File: src/rtl/uart_sched_pkg.sv
// rtl/uart_sched_pkg.sv - shared types and constants for the UART transmit scheduler
package uart_sched_pkg;

  localparam int BYTE_W = 8;

  typedef enum logic [2:0] {
    ST_IDLE,
    ST_SEND,
    ST_WAIT_HI,
    ST_WAIT_LO,
    ST_GAP
  } sched_state_e;

endpackage

File: src/rtl/uart_rr_arb2.sv
// rtl/uart_rr_arb2.sv - two-requester round-robin arbiter with one-hot grant
module uart_rr_arb2 (
  input  logic       clk,
  input  logic       rst_n,
  input  logic [1:0] req,
  input  logic       update,
  input  logic [1:0] served,
  output logic [1:0] gnt
);

  // High means requester 1 wins the next tie; cleared so requester 0 wins first
  logic prio1;

  // Remember who was just served so the other side wins the next tie
  always_ff @(posedge clk or negedge rst_n) begin
    if (!rst_n) begin
      prio1 <= 1'b0;
    end else if (update) begin
      prio1 <= served[0] & ~served[1];
    end
  end

  // Single requester wins outright; a tie goes to the favoured side
  always_comb begin
    gnt = 2'b00;
    if (req == 2'b11) begin
      gnt = prio1 ? 2'b10 : 2'b01;
    end else if (req[0]) begin
      gnt = 2'b01;
    end else if (req[1]) begin
      gnt = 2'b10;
    end
  end

endmodule

File: src/rtl/uart_tx_scheduler.sv
// rtl/uart_tx_scheduler.sv - packet-granular sharing of one UART byte transmitter
module uart_tx_scheduler
  import uart_sched_pkg::*;
#(
  parameter int GAP_CYCLES = 500,
  parameter int GAP_W      = 16
) (
  input  logic              sys_clk,
  input  logic              sys_rst_n,
  input  logic              s0_valid,
  input  logic [BYTE_W-1:0] s0_data,
  input  logic              s0_last,
  output logic              s0_ready,
  input  logic              s1_valid,
  input  logic [BYTE_W-1:0] s1_data,
  input  logic              s1_last,
  output logic              s1_ready,
  output logic              tx_start,
  output logic [BYTE_W-1:0] tx_data,
  input  logic              tx_busy,
  output logic [1:0]        grant,
  output logic              sched_busy
);

  sched_state_e      state;
  logic [GAP_W-1:0]  gap_cnt;
  logic              last_q;
  logic              arb_update;
  logic [1:0]        arb_gnt;
  logic              owner_valid;
  logic              owner_last;
  logic [BYTE_W-1:0] owner_data;

  // Pointer moves on the same cycle the grant is dropped at the end of the gap
  assign arb_update = (state == ST_GAP) && (gap_cnt == '0);

  uart_rr_arb2 u_arb (
    .clk    (sys_clk),
    .rst_n  (sys_rst_n),
    .req    ({s1_valid, s0_valid}),
    .update (arb_update),
    .served (grant),
    .gnt    (arb_gnt)
  );

  // Route the packet owner's stream; the non-owner is ignored entirely
  always_comb begin
    owner_valid = s0_valid;
    owner_last  = s0_last;
    owner_data  = s0_data;
    if (grant[1]) begin
      owner_valid = s1_valid;
      owner_last  = s1_last;
      owner_data  = s1_data;
    end
  end

  // Main sequencer: arbitrate, hand one byte per busy period, then idle gap
  always_ff @(posedge sys_clk or negedge sys_rst_n) begin
    if (!sys_rst_n) begin
      state      <= ST_IDLE;
      gap_cnt    <= '0;
      last_q     <= 1'b0;
      grant      <= 2'b00;
      sched_busy <= 1'b0;
      tx_start   <= 1'b0;
      tx_data    <= '0;
      s0_ready   <= 1'b0;
      s1_ready   <= 1'b0;
    end else begin
      tx_start <= 1'b0;
      s0_ready <= 1'b0;
      s1_ready <= 1'b0;
      case (state)
        ST_IDLE: begin
          if (arb_gnt != 2'b00) begin
            grant      <= arb_gnt;
            sched_busy <= 1'b1;
            state      <= ST_SEND;
          end
        end
        ST_SEND: begin
          if (owner_valid) begin
            tx_data  <= owner_data;
            tx_start <= 1'b1;
            s0_ready <= grant[0];
            s1_ready <= grant[1];
            last_q   <= owner_last;
            state    <= ST_WAIT_HI;
          end
        end
        ST_WAIT_HI: begin
          // Busy seen while our own start pulse is still out is stale
          if (tx_busy && !tx_start) begin
            state <= ST_WAIT_LO;
          end
        end
        ST_WAIT_LO: begin
          if (!tx_busy) begin
            if (last_q) begin
              gap_cnt <= GAP_W'(GAP_CYCLES - 1);
              state   <= ST_GAP;
            end else begin
              state <= ST_SEND;
            end
          end
        end
        ST_GAP: begin
          if (gap_cnt == '0) begin
            grant      <= 2'b00;
            sched_busy <= 1'b0;
            state      <= ST_IDLE;
          end else begin
            gap_cnt <= gap_cnt - GAP_W'(1);
          end
        end
        default: state <= ST_IDLE;
      endcase
    end
  end

endmodule

File: config.mk
export PLATFORM = ihp-sg13g2
export DESIGN_NAME = uart_tx_scheduler
export DESIGN_NICKNAME = d
export VERILOG_FILES = /design/src/rtl/uart_sched_pkg.sv /design/src/rtl/uart_rr_arb2.sv /design/src/rtl/uart_tx_scheduler.sv
export SDC_FILE = /design/constraint.sdc
export NUM_CORES = 1
export LEC_CHECK = 0
export BUFFER_PORTS_ARGS = -buffer_cell sg13g2_buf_2
export CAP_MARGIN = 20
export CORE_MARGIN = 25
export CORE_UTILIZATION = 56
export CTS_CLUSTER_DIAMETER = 30
export DETAILED_ROUTE_END_ITERATION = 10
export HOLD_SLACK_MARGIN = 0.12
export PLACE_DENSITY = 0.83
export SYNTH_ARGS = -nofsm -noshare
export SYNTH_HDL_FRONTEND = slang
export SYNTH_SLANG_ARGS = --single-unit
File: constraint.sdc
create_clock -name sys_clk -period 1.7 [get_ports sys_clk]
set_input_delay 0.17 -clock sys_clk [delete_from_list [all_inputs] [get_ports sys_clk]]
set_output_delay 0.17 -clock sys_clk [all_outputs]
set_load 0.03 [all_outputs]
==> flow_metrics.py, run 1 <==
metrics = {
    "outcome": {
        "run_status": "finished clean",
    },
    "layout": {
        "nets": 282,
        "area_delta_synth_final_pct": 15.3,
        "final_area_um2": 4050,
        "multiInputGateArea_um2": 1640,
        "utilization_pct": 68.0,
        "n_antenna_cell": 0,
        "seq_area_um2": 1710,
        "fill_cells": 292,
        "drive_above_1_share_pct": 19.5,
    },
    "yosys": {
        "synth-xor-area-share_pct": 0,
        "synth-seq-cells": 35,
        "synthCells": 201,
        "syn_area_per_cell_um2": 17.5,
        "synth_compound_area_share_pct": 8.68,
        "syn_nets": 224,
        "synth_comb_area_leader": "simple AND/OR/NAND/NOR gates",
        "synth_area_leaders": "dfrbpq_1 49%, mux2_1 14%, nor2_1 4.3%, nand3_1 3.9%, nor3_1 2.8%",
        "netlist_area_um2": 3510,
        "synth-simple-area-share_pct": 23.6,
        "ys_types": 30,
        "synth.top_cell.area_share_pct": 48.8,
        "ys_seq_area_share_pct": 48.8,
        "synth.area.mux_share_pct": 14.5,
        "ys_warn_count": 1,
        "synth_top_cell_by_area": "dfrbpq_1",
    },
    "floorplanning": {
        "die_w_um": 129,
        "num_io_pins": 37,
        "num_tap_cells": 0,
        "rows": 20,
        "core_region_area_um2": 5950,
        "die-area_um2": 16700,
        "start_util_pct": 59.0,
        "dieHeight_um": 129,
    },
    "sta": {
        "finalMaxSlewViolations": 0,
        "finalCriticalPeriod_ns": 1.49,
        "fin_skew_ns": 0.00379,
        "fin_hold_ws_ns": 0.169,
        "fmax_ghz": 0.673,
        "drv_fanout": 0,
        "worst_slack_ns": 0.215,
        "setup-violations-final": 0,
        "tightest_slew_ns": 0.333,
        "post-route-period-util_pct": 87.4,
        "setup_tns_ns": 0,
        "rsz0062_at_grt": "false",
        "max-slew-margin-rel_pct": 86.7,
        "hold_viol_final": 0,
    },
    "global_routing": {
        "antenna_found_initial": 0,
        "grt_pass1_vias": 1736,
        "grt_max_degree": 9,
        "overflow": 0,
        "grtUsageTotal_pct": 5.83,
        "grt_pass1_wl_um": 10700,
    },
    "cts": {
        "clk_pin_slew_ns": 0.04,
        "numClockSinks": 35,
        "cts_setup_buffers": 0,
        "clk_path_buf_depth": 2,
        "cts_buffers": 9,
        "postCtsResizedCells": 0,
        "cts_root_buf": "buf_4",
        "cts_tree": "built",
        "ctsHtreeMaxLevel": 3,
        "clock_latency_ns": 0.22,
        "holdBufCountCts": 0,
    },
    "power_and_ir_drop": {
        "p_leak_uw": 0.141,
        "vdd_drop_max_mv": 4.15,
        "power_density_nw_per_um2": 772,
    },
    "routing": {
        "avgViaCountPerCell": 6.52,
        "drt_iter0_drc": 88,
        "drc_errors": 0,
        "vias": 1707,
        "firstDrtPassIters": 4,
        "routed_wl_um": 6770,
        "routedWlPerCell_um": 25.8,
        "final_antenna_net_count": 0,
    },
    "place": {
        "hpwlAfterDp_um": 5340,
        "io_buffers": 36,
        "post-place-ws_ns": 0.243,
        "gp_congestion": 0.533,
        "place_area_um2": 3890,
    },
    "worst_setup_path": {
        "start_kind": "flop",
        "r2r-start": "gap_cnt[8]",
        "r2r-end": "gap_cnt[7]",
        "setup.worst_path.class": "flop to flop",
        "path_cells": "nor4_1 -> nand3_1 -> buf_1 -> nor2_1 -> a221oi_1",
        "reg2reg_depth": 5,
        "worst_setup_path_end_kind": "flop",
        "cpPeakStageDelay_ns": 0.34,
        "cp.arrival_ns": 1.56,
        "critPathBufInv": 1,
        "cp_slowest_cell": "nand3_1",
        "reg2reg_slack_ns": 0.21,
        "crit_family": "simple AND/OR/NAND/NOR gates",
        "required_ns": 1.78,
        "crit_fanout": 6,
    },
    "job": {
        "maxCapViolCount": 0,
    },
    "min_path": {
        "hp-class": "input port to asynchronous set/reset pin",
    },
}
==> layer usage <==
metal	vias to the layer above	GRT usage [%]	wire length, um	share of wire, %
Metal2	777	13.9	3110	46
Metal5	-	0	0	0
Metal4	0	0	279	4.1
Metal3	57	9.84	3380	50
Metal1	873	-	-	-
==> area by class of cell <==
type                       instances  area share [%]
clock buffer                       9            3.23
timing repair buffer              57            11.8
multi-input combinational        146            40.6
sequential                        35            42.3
inverter                          10            1.34
clock inverter                     5           0.672
==> placed cells by master, fill, tap and decap left out, types with 3 or more instances in the layout <==
cell type / n
buf_2: 36
dfrbpq_1: 35
mux2_1: 27
nor2_1: 21
buf_1: 21
inv_1: 15
nand3_1: 15
nand2_1: 11
nor3_1: 11
o21ai_1: 11
buf_4: 9
nand4_1: 6
a221oi_1: 6
nor4_1: 5
nand2b_1: 4
a21oi_1: 4
a22oi_1: 4
a21o_1: 3
or2_1: 3
and3_1: 3
and2_1: 3
==> worst reg2reg max path: stages (launching register included) <==
cell,delay (ns)
dfrbpq_1,0.22
nor4_1,0.31
nand3_1,0.34
buf_1,0.18
nor2_1,0.17
a221oi_1,0.14
==> power breakdown <==
group	internal [uW]	switching (uW)	total, uW
clock network	203	194	397
logic	452	590	1040
registers	1530	162	1690
==> registers in the layout, indices dropped and copies added, names as in the netlist <==
name,count
gap_cnt,16
tx_data,8
state,3
grant,2
last_q,1
s0_ready,1
s1_ready,1
sched_busy,1
tx_start,1
u_arb.prio1,1
==> stage by stage <==
step                      total power (uW)  cells
after global placement                2710    248
after floorplan                       2420    201
after detailed placement              2740    248
final                                 3130    262
after CTS                             3140    262
after global routing                  3310    262
==> synth_stat cells <==
cell / instances
a221oi_1: 6
or4_2: 1
buf_8: 1
or2_1: 3
or4_1: 1
mux2_2: 1
nor3_1: 11
buf_2: 1
nand3_1: 15
nor3_2: 1
a22oi_1: 4
nor4_2: 1
and3_1: 3
dfrbpq_1: 35
nand2b_1: 4
nor2_1: 21
nor4_1: 5
nand2_1: 11
mux2_1: 27
inv_1: 10
nand4_1: 6
and2_1: 3
o21ai_1: 11
a21oi_1: 4
buf_1: 7
a21o_1: 3
nand3b_1: 1
buf_4: 1
nor2b_1: 1
nand2_2: 2
==> how the worst max path moves through the flow <==
stage,start,end,slack [ns],depth (start not counted)
after floorplan,grant[1],tx_data[0],0.49,6
after global placement,gap_cnt[6],gap_cnt[5],0.32,5
after detailed placement,gap_cnt[8],gap_cnt[5],0.24,5
after CTS,gap_cnt[8],gap_cnt[5],0.22,5
after global routing,gap_cnt[8],gap_cnt[5],0.04,5
final,gap_cnt[8],gap_cnt[7],0.21,5
==> logic make-up (layout without fill, tap and decap cells) <==
group,after synthesis,in the layout
buffers and inverters,20,81
DFF,35,35
AOI/OAI and AO/OA,28,28
muxes,28,28
and+or+nand+nor,90,90
Power figures use the tool's default switching activity.
==> inputs of run 2 (changes only) <==
--- a/config.mk
+++ b/config.mk
@@ -15,4 +15,5 @@
 export PLACE_DENSITY = 0.83
 export SYNTH_ARGS = -nofsm -noshare
 export SYNTH_HDL_FRONTEND = slang
+export SYNTH_HIERARCHICAL = 1
 export SYNTH_SLANG_ARGS = --single-unit
==> run 2 against run 1 <==
  * First-iteration DRC count increased by 5.7%
  * Global-route usage is 0.71 points lower
  * Core utilization decreased by 0.99 points
  * Non-clock buffer count decreased by 2
==> flow_metrics.py, run 2 <==
metrics = {
    "worst_setup_path": {
        "cp.arrival_ns": 1.45,
        "cp_slowest_cell": "dlygate4sd3_1",
        "reg2reg_depth": 5,
        "r2r-start": "state[0]",
        "critPathBufInv": 2,
        "crit_start": "s1_valid",
        "start_kind": "input port",
        "worst_setup_path_end_kind": "flop",
        "reg2reg_slack_ns": 0.40,
        "required_ns": 1.77,
        "r2r-end": "gap_cnt[1]",
        "setup.worst_path.class": "input port to flop",
        "path_cells": "dlygate4sd3_1 -> buf_2 -> a21oi_1 -> or4_1 -> nand4_1 -> a221oi_1",
        "crit_fanout": 6,
        "cpPeakStageDelay_ns": 0.36,
        "crit_family": "simple AND/OR/NAND/NOR gates",
    },
    "min_path": {
        "hp-class": "input port to flop",
        "holdPathStages": 3,
        "min_from": "s1_data[4]",
        "holdPathEnd": "tx_data[4]",
    },
    "floorplanning": {
        "die_w_um": 129,
        "start_util_pct": 59.0,
        "num_io_pins": 37,
        "die-area_um2": 16600,
        "core_region_area_um2": 5910,
        "rows": 20,
        "num_tap_cells": 0,
        "dieHeight_um": 129,
    },
    "routing": {
        "final_antenna_net_count": 0,
        "vias": 1618,
        "routed_wl_um": 5920,
        "routedWlPerCell_um": 21.8,
        "drt_iter0_drc": 93,
        "firstDrtPassIters": 4,
        "avgViaCountPerCell": 5.97,
        "drc_errors": 0,
    },
    "layout": {
        "mostFrequentLayoutCell": "buf_2",
        "area_delta_synth_final_pct": 13.7,
        "drive_above_1_share_pct": 20.7,
        "top_regs": "gap_cnt (16), tx_data (8), state (3)",
        "n_antenna_cell": 0,
        "largest_reg_flops": 16,
        "top_register": "gap_cnt",
        "mostFrequentLayoutCells": "36 x buf_2, 35 x dfrbpq_1, 22 x o21ai_1, 19 x nor2_1",
        "fill_cells": 283,
        "utilization_pct": 67.1,
        "nets": 291,
    },
    "global_routing": {
        "grt_pass1_wl_um": 9280,
        "antenna_found_initial": 0,
        "grt_max_degree": 9,
        "overflow": 0,
        "grtUsageTotal_pct": 5.12,
        "grt_pass1_vias": 1584,
    },
    "yosys": {
        "ys_seq_area_share_pct": 49.2,
        "netlist_area_um2": 3490,
        "synthCells": 212,
        "synth-seq-cells": 35,
        "ys_warn_count": 4,
        "yosysMostFrequentCell": "dfrbpq_1",
        "syn_area_per_cell_um2": 16.4,
        "synth_top_cell_by_area": "dfrbpq_1",
        "synth_area_leaders": "dfrbpq_1 49%, o21ai_1 5.7%, nor2_1 4.0%, a22oi_1 3.7%, a21oi_1 3.4%",
        "synth_common_cells": "35 x dfrbpq_1, 22 x o21ai_1, 19 x nor2_1, 16 x nand2_1, 13 x a21oi_1",
        "ys.flop_type": "dfrbpq_1",
        "ys_types": 33,
        "synth.top_cell.area_share_pct": 49.2,
        "syn_nets": 235,
    },
    "cts": {
        "clk_path_buf_depth": 2,
        "clk_pin_slew_ns": 0.04,
        "numClockSinks": 35,
        "postCtsResizedCells": 0,
        "cts_tree": "built",
        "cts_buffers": 9,
        "ctsHtreeMaxLevel": 3,
        "clock_latency_ns": 0.22,
        "cts_root_buf": "buf_4",
    },
    "sta": {
        "fmax_ghz": 0.726,
        "hold_viol_final": 0,
        "fin_skew_ns": 0.00579,
        "setup-violations-final": 0,
        "tightest_slew_ns": 0.293,
        "drv_fanout": 0,
        "finalCriticalPeriod_ns": 1.38,
        "finalMaxSlewViolations": 0,
        "rsz0062_at_grt": "false",
        "setup_tns_ns": 0,
        "post-route-period-util_pct": 81.0,
        "max-slew-margin-rel_pct": 88.3,
    },
    "place": {
        "hpwlAfterDp_um": 4660,
        "io_buffers": 36,
        "gp_congestion": 0.471,
    },
    "job": {
        "maxCapViolCount": 0,
    },
    "outcome": {
        "run_status": "finished clean",
    },
    "power_and_ir_drop": {
        "vdd_drop_max_mv": 3.49,
        "p_leak_uw": 0.148,
        "power_density_nw_per_um2": 720,
    },
}
==> run 2: cell families after synthesis <==
family,count (synthesis),share of synthesized area [%]
DFF,35,49.2
buffers and inverters,22,6.50
and+or+nand+nor,91,24.1
AOI/OAI and AO/OA,55,16.0
muxes,4,2.19
xor gates and xnor gates,5,2.08
==> run 2: timing repair <==
action / in CTS / in global routing
setup endpoints to repair: 0 / 0
hold buffers: 1 / 1
endpoints found under the hold margin: 1 / 1
setup buffers: 0 / 0
==> run 2: worst max path at each step <==
| stage | slack [ns] | endpoint | cells past startpoint |
|---|---|---|---|
| 2_1_floorplan | 0.64 | gap_cnt[15] | 6 |
| 3_3_place_gp | 0.46 | gap_cnt[4] | 6 |
| 3_5_place_dp | 0.44 | gap_cnt[4] | 6 |
| 4_1_cts | 0.41 | gap_cnt[1] | 5 |
| 5_1_grt | 0.21 | gap_cnt[1] | 6 |
| 6_report | 0.32 | gap_cnt[1] | 6 |
==> run 2: cell type report <==
| class | count | area [um2] | area share [%] |
|---|---|---|---|
| inverter | 12 | 65.3 | 1.65 |
| clock inverter | 5 | 27.2 | 0.686 |
| clock buffer | 9 | 131 | 3.29 |
| sequential | 35 | 1710 | 43.2 |
| timing repair buffer | 55 | 483 | 12.2 |
| multi-input combinational | 155 | 1550 | 39.0 |
==> run 2: layer usage <==
metal | track usage (%) | wire [um] | vias to the layer above
Metal5 | 0 | 0 | -
Metal4 | 0 | 115 | 0
Metal3 | 7.60 | 2400 | 32
Metal2 | 13.6 | 3410 | 712
Metal1 | - | - | 874
==> run 2: per-stage QoR <==
stage	std cells	setup slack (ns)	instance area [um2]	power [uW]	hold slack, ns
3_5_place_dp	255	0.435	3780	2480	0.276
2_1_floorplan	212	0.641	3490	2250	0.266
3_3_place_gp	255	0.463	3780	2450	0.272
5_1_grt	271	0.214	3970	3020	0.151
4_1_cts	270	0.409	3950	2870	0.123
6_report	271	0.323	3970	2850	0.168
==> run 2: report_power, final <==
| group | total (uW) | switching [uW] | internal, uW |
|---|---|---|---|
| clock | 396 | 193 | 203 |
| combinational | 826 | 484 | 342 |
| sequential | 1630 | 154 | 1480 |
| total | 2850 | 832 | 2020 |
==> run 2: tightest hold or removal path, cell delays in order <==
cell and delay, ns:
buf_2 0.06, a21oi_1 0.07, o21ai_1 0.05
==> inputs of run 3 (changes only) <==
--- a/config.mk
+++ b/config.mk
@@ -8,11 +8,11 @@
 export BUFFER_PORTS_ARGS = -buffer_cell sg13g2_buf_2
 export CAP_MARGIN = 20
 export CORE_MARGIN = 25
-export CORE_UTILIZATION = 56
+export CORE_UTILIZATION = 51
 export CTS_CLUSTER_DIAMETER = 30
 export DETAILED_ROUTE_END_ITERATION = 10
 export HOLD_SLACK_MARGIN = 0.12
-export PLACE_DENSITY = 0.83
+export PLACE_DENSITY = 0.8
 export SYNTH_ARGS = -nofsm -noshare
 export SYNTH_HDL_FRONTEND = slang
 export SYNTH_HIERARCHICAL = 1
==> constraint.sdc (replaced) <==
create_clock -name sys_clk -period 1.18 [get_ports sys_clk]
set_input_delay 0.118 -clock sys_clk [delete_from_list [all_inputs] [get_ports sys_clk]]
set_output_delay 0.118 -clock sys_clk [all_outputs]
set_load 0.03 [all_outputs]
==> run 3 against run 2 <==
  * Sequential share of layout area is 2.7 points lower
  * Final area is 7.0% higher
  * Sequential power is 44% higher
  * First-iteration DRC count is 5.4% higher
  * Setup slack worse by 0.25 ns
  * Critical path depth is 1 lower
  * Largest cell class unchanged
  * Wire length is 13% higher
==> flow_metrics.py, run 3 (synthesis results as in run 2) <==
metrics = {
    "global_routing": {
        "antenna_found_initial": 0,
        "grtUsageTotal_pct": 5.42,
        "grt_pass1_wl_um": 10600,
        "overflow": 0,
        "grt_max_degree": 9,
        "grt_pass1_vias": 1728,
    },
    "layout": {
        "top_regs": "gap_cnt (16), tx_data (8), state (3)",
        "largest_reg_flops": 16,
        "mostFrequentLayoutCell": "buf_2",
        "nets": 311,
        "area_delta_synth_final_pct": 21.7,
        "fill_cells": 307,
        "n_antenna_cell": 0,
        "seq_area_um2": 1720,
        "multiInputGateArea_um2": 1550,
        "top_register": "gap_cnt",
        "utilization_pct": 65.1,
        "drive_above_1_share_pct": 23.4,
        "mostFrequentLayoutCells": "40 x buf_2, 33 x dfrbpq_1, 22 x o21ai_1, 21 x buf_1, 18 x nor2_1",
    },
    "power_and_ir_drop": {
        "power_frac_comb_pct": 31.2,
        "p_int_uw": 2990,
        "p_seq_share_pct": 55.2,
        "pwr-share-clk_pct": 13.6,
        "power_density_nw_per_um2": 1000,
        "switching_share_pct": 29.7,
        "p_leak_uw": 0.173,
        "vdd_drop_max_mv": 6.61,
        "switching_power_uw": 1260,
    },
    "cts": {
        "cts_root_buf": "buf_4",
        "clock_latency_ns": 0.22,
        "numClockSinks": 35,
        "clk_path_buf_depth": 2,
        "clk_pin_slew_ns": 0.04,
        "cts_buffers": 9,
        "ctsHtreeMaxLevel": 3,
        "cts_tree": "built",
    },
    "worst_setup_path": {
        "r2r-end": "gap_cnt[14]",
        "crit_fanout": 6,
        "required_ns": 1.28,
        "start_kind": "flop",
        "cp-endpoint": "gap_cnt[14]",
        "reg2reg_depth": 5,
        "crit_start": "gap_cnt[8]",
        "cp.arrival_ns": 1.21,
        "worst_setup_path_end_kind": "flop",
        "r2r-start": "gap_cnt[8]",
        "reg2reg_slack_ns": 0.07,
        "setup.worst_path.class": "flop to flop",
    },
    "routing": {
        "firstDrtPassIters": 4,
        "routed_wl_um": 6710,
        "final_antenna_net_count": 0,
        "drc_errors": 0,
        "drt_iter0_drc": 98,
        "vias": 1712,
        "avgViaCountPerCell": 5.88,
        "routedWlPerCell_um": 23.1,
    },
    "sta": {
        "setup-violations-final": 0,
        "tightest_slew_ns": 0.237,
        "drv_fanout": 0,
        "fin_hold_ws_ns": 0.142,
        "fin_skew_ns": 0.00320,
        "max-slew-margin-rel_pct": 90.6,
        "post-route-period-util_pct": 94.2,
        "rsz0062_at_grt": "false",
        "fmax_ghz": 0.899,
        "hold_viol_final": 0,
        "finalMaxSlewViolations": 0,
        "finalCriticalPeriod_ns": 1.11,
        "setup_tns_ns": 0,
    },
    "floorplanning": {
        "core_region_area_um2": 6520,
        "num_io_pins": 37,
        "dieHeight_um": 133,
        "start_util_pct": 53.5,
        "die-area_um2": 17600,
        "die_w_um": 133,
        "rows": 21,
        "num_tap_cells": 0,
    },
    "place": {
        "hpwlAfterDp_um": 5000,
        "gp_congestion": 0.476,
        "io_buffers": 36,
    },
    "outcome": {
        "run_status": "finished clean",
    },
    "job": {
        "maxCapViolCount": 0,
    },
    "min_path": {
        "hp-class": "input port to flop",
    },
}
-- run 3: worst max-delay path, cell delays in order, from the launching register on --
cell,delay [ns]
dfrbpq_1,0.23
nor4_1,0.18
and4_2,0.26
nand2_2,0.10
or4_1,0.18
o21ai_1,0.04
-- run 3: timing repair --
action,in CTS,in global routing
setup endpoints to repair,0,11
hold endpoints to repair,10,4
gates resized for setup,0,7
setup buffers,0,2
hold buffers,10,1
-- run 3: worst min-delay path by stage --
stage | from | to | cells after the start
6_report | s0_data[2] | tx_data[2] | 4
5_1_grt | s0_data[3] | tx_data[3] | 4
4_1_cts | sys_rst_n | tx_data[3] | 1
3_5_place_dp | tx_data[5] | tx_data[5] | 2
3_3_place_gp | tx_data[5] | tx_data[5] | 2
2_1_floorplan | s1_valid | s1_ready | 1
-- run 3: final cells by class --
| type | instances | area share, % |
|---|---|---|
| clock inverter | 5 | 0.641 |
| sequential | 35 | 40.5 |
| multi-input combinational | 155 | 36.6 |
| clock buffer | 9 | 3.08 |
| inverter | 12 | 1.54 |
| timing repair buffer | 75 | 17.6 |
-- run 3: power by group through the flow --
stage | Combinational (uW) | Sequential [uW] | Clock, uW
3_5_place_dp | 1270 | 2350 | 0
4_1_cts | 1300 | 2330 | 586
3_3_place_gp | 1250 | 2340 | 0
2_1_floorplan | 772 | 2470 | 0
6_report | 1330 | 2340 | 577
5_1_grt | 1460 | 2380 | 645
-- run 3: per-layer routing --
metal | vias up | wire, um | track usage [%]
Metal1 | 920 | - | -
Metal3 | 19 | 2650 | 7.79
Metal5 | - | 0 | 0
Metal4 | 0 | 57 | 0.0261
Metal2 | 773 | 4010 | 14.6
-- run 3: per-stage QoR --
| stage | power (uW) | cells | setup slack, ns | cell area (um2) |
|---|---|---|---|---|
| 6_report | 4250 | 291 | 0.0682 | 4240 |
| 5_1_grt | 4480 | 291 | 0.00690 | 4240 |
| 4_1_cts | 4220 | 288 | 0.00703 | 4200 |
| 3_5_place_dp | 3620 | 264 | 0.0306 | 3880 |
| 3_3_place_gp | 3590 | 264 | 0.00998 | 3880 |
| 2_1_floorplan | 3240 | 212 | 0.121 | 3490 |
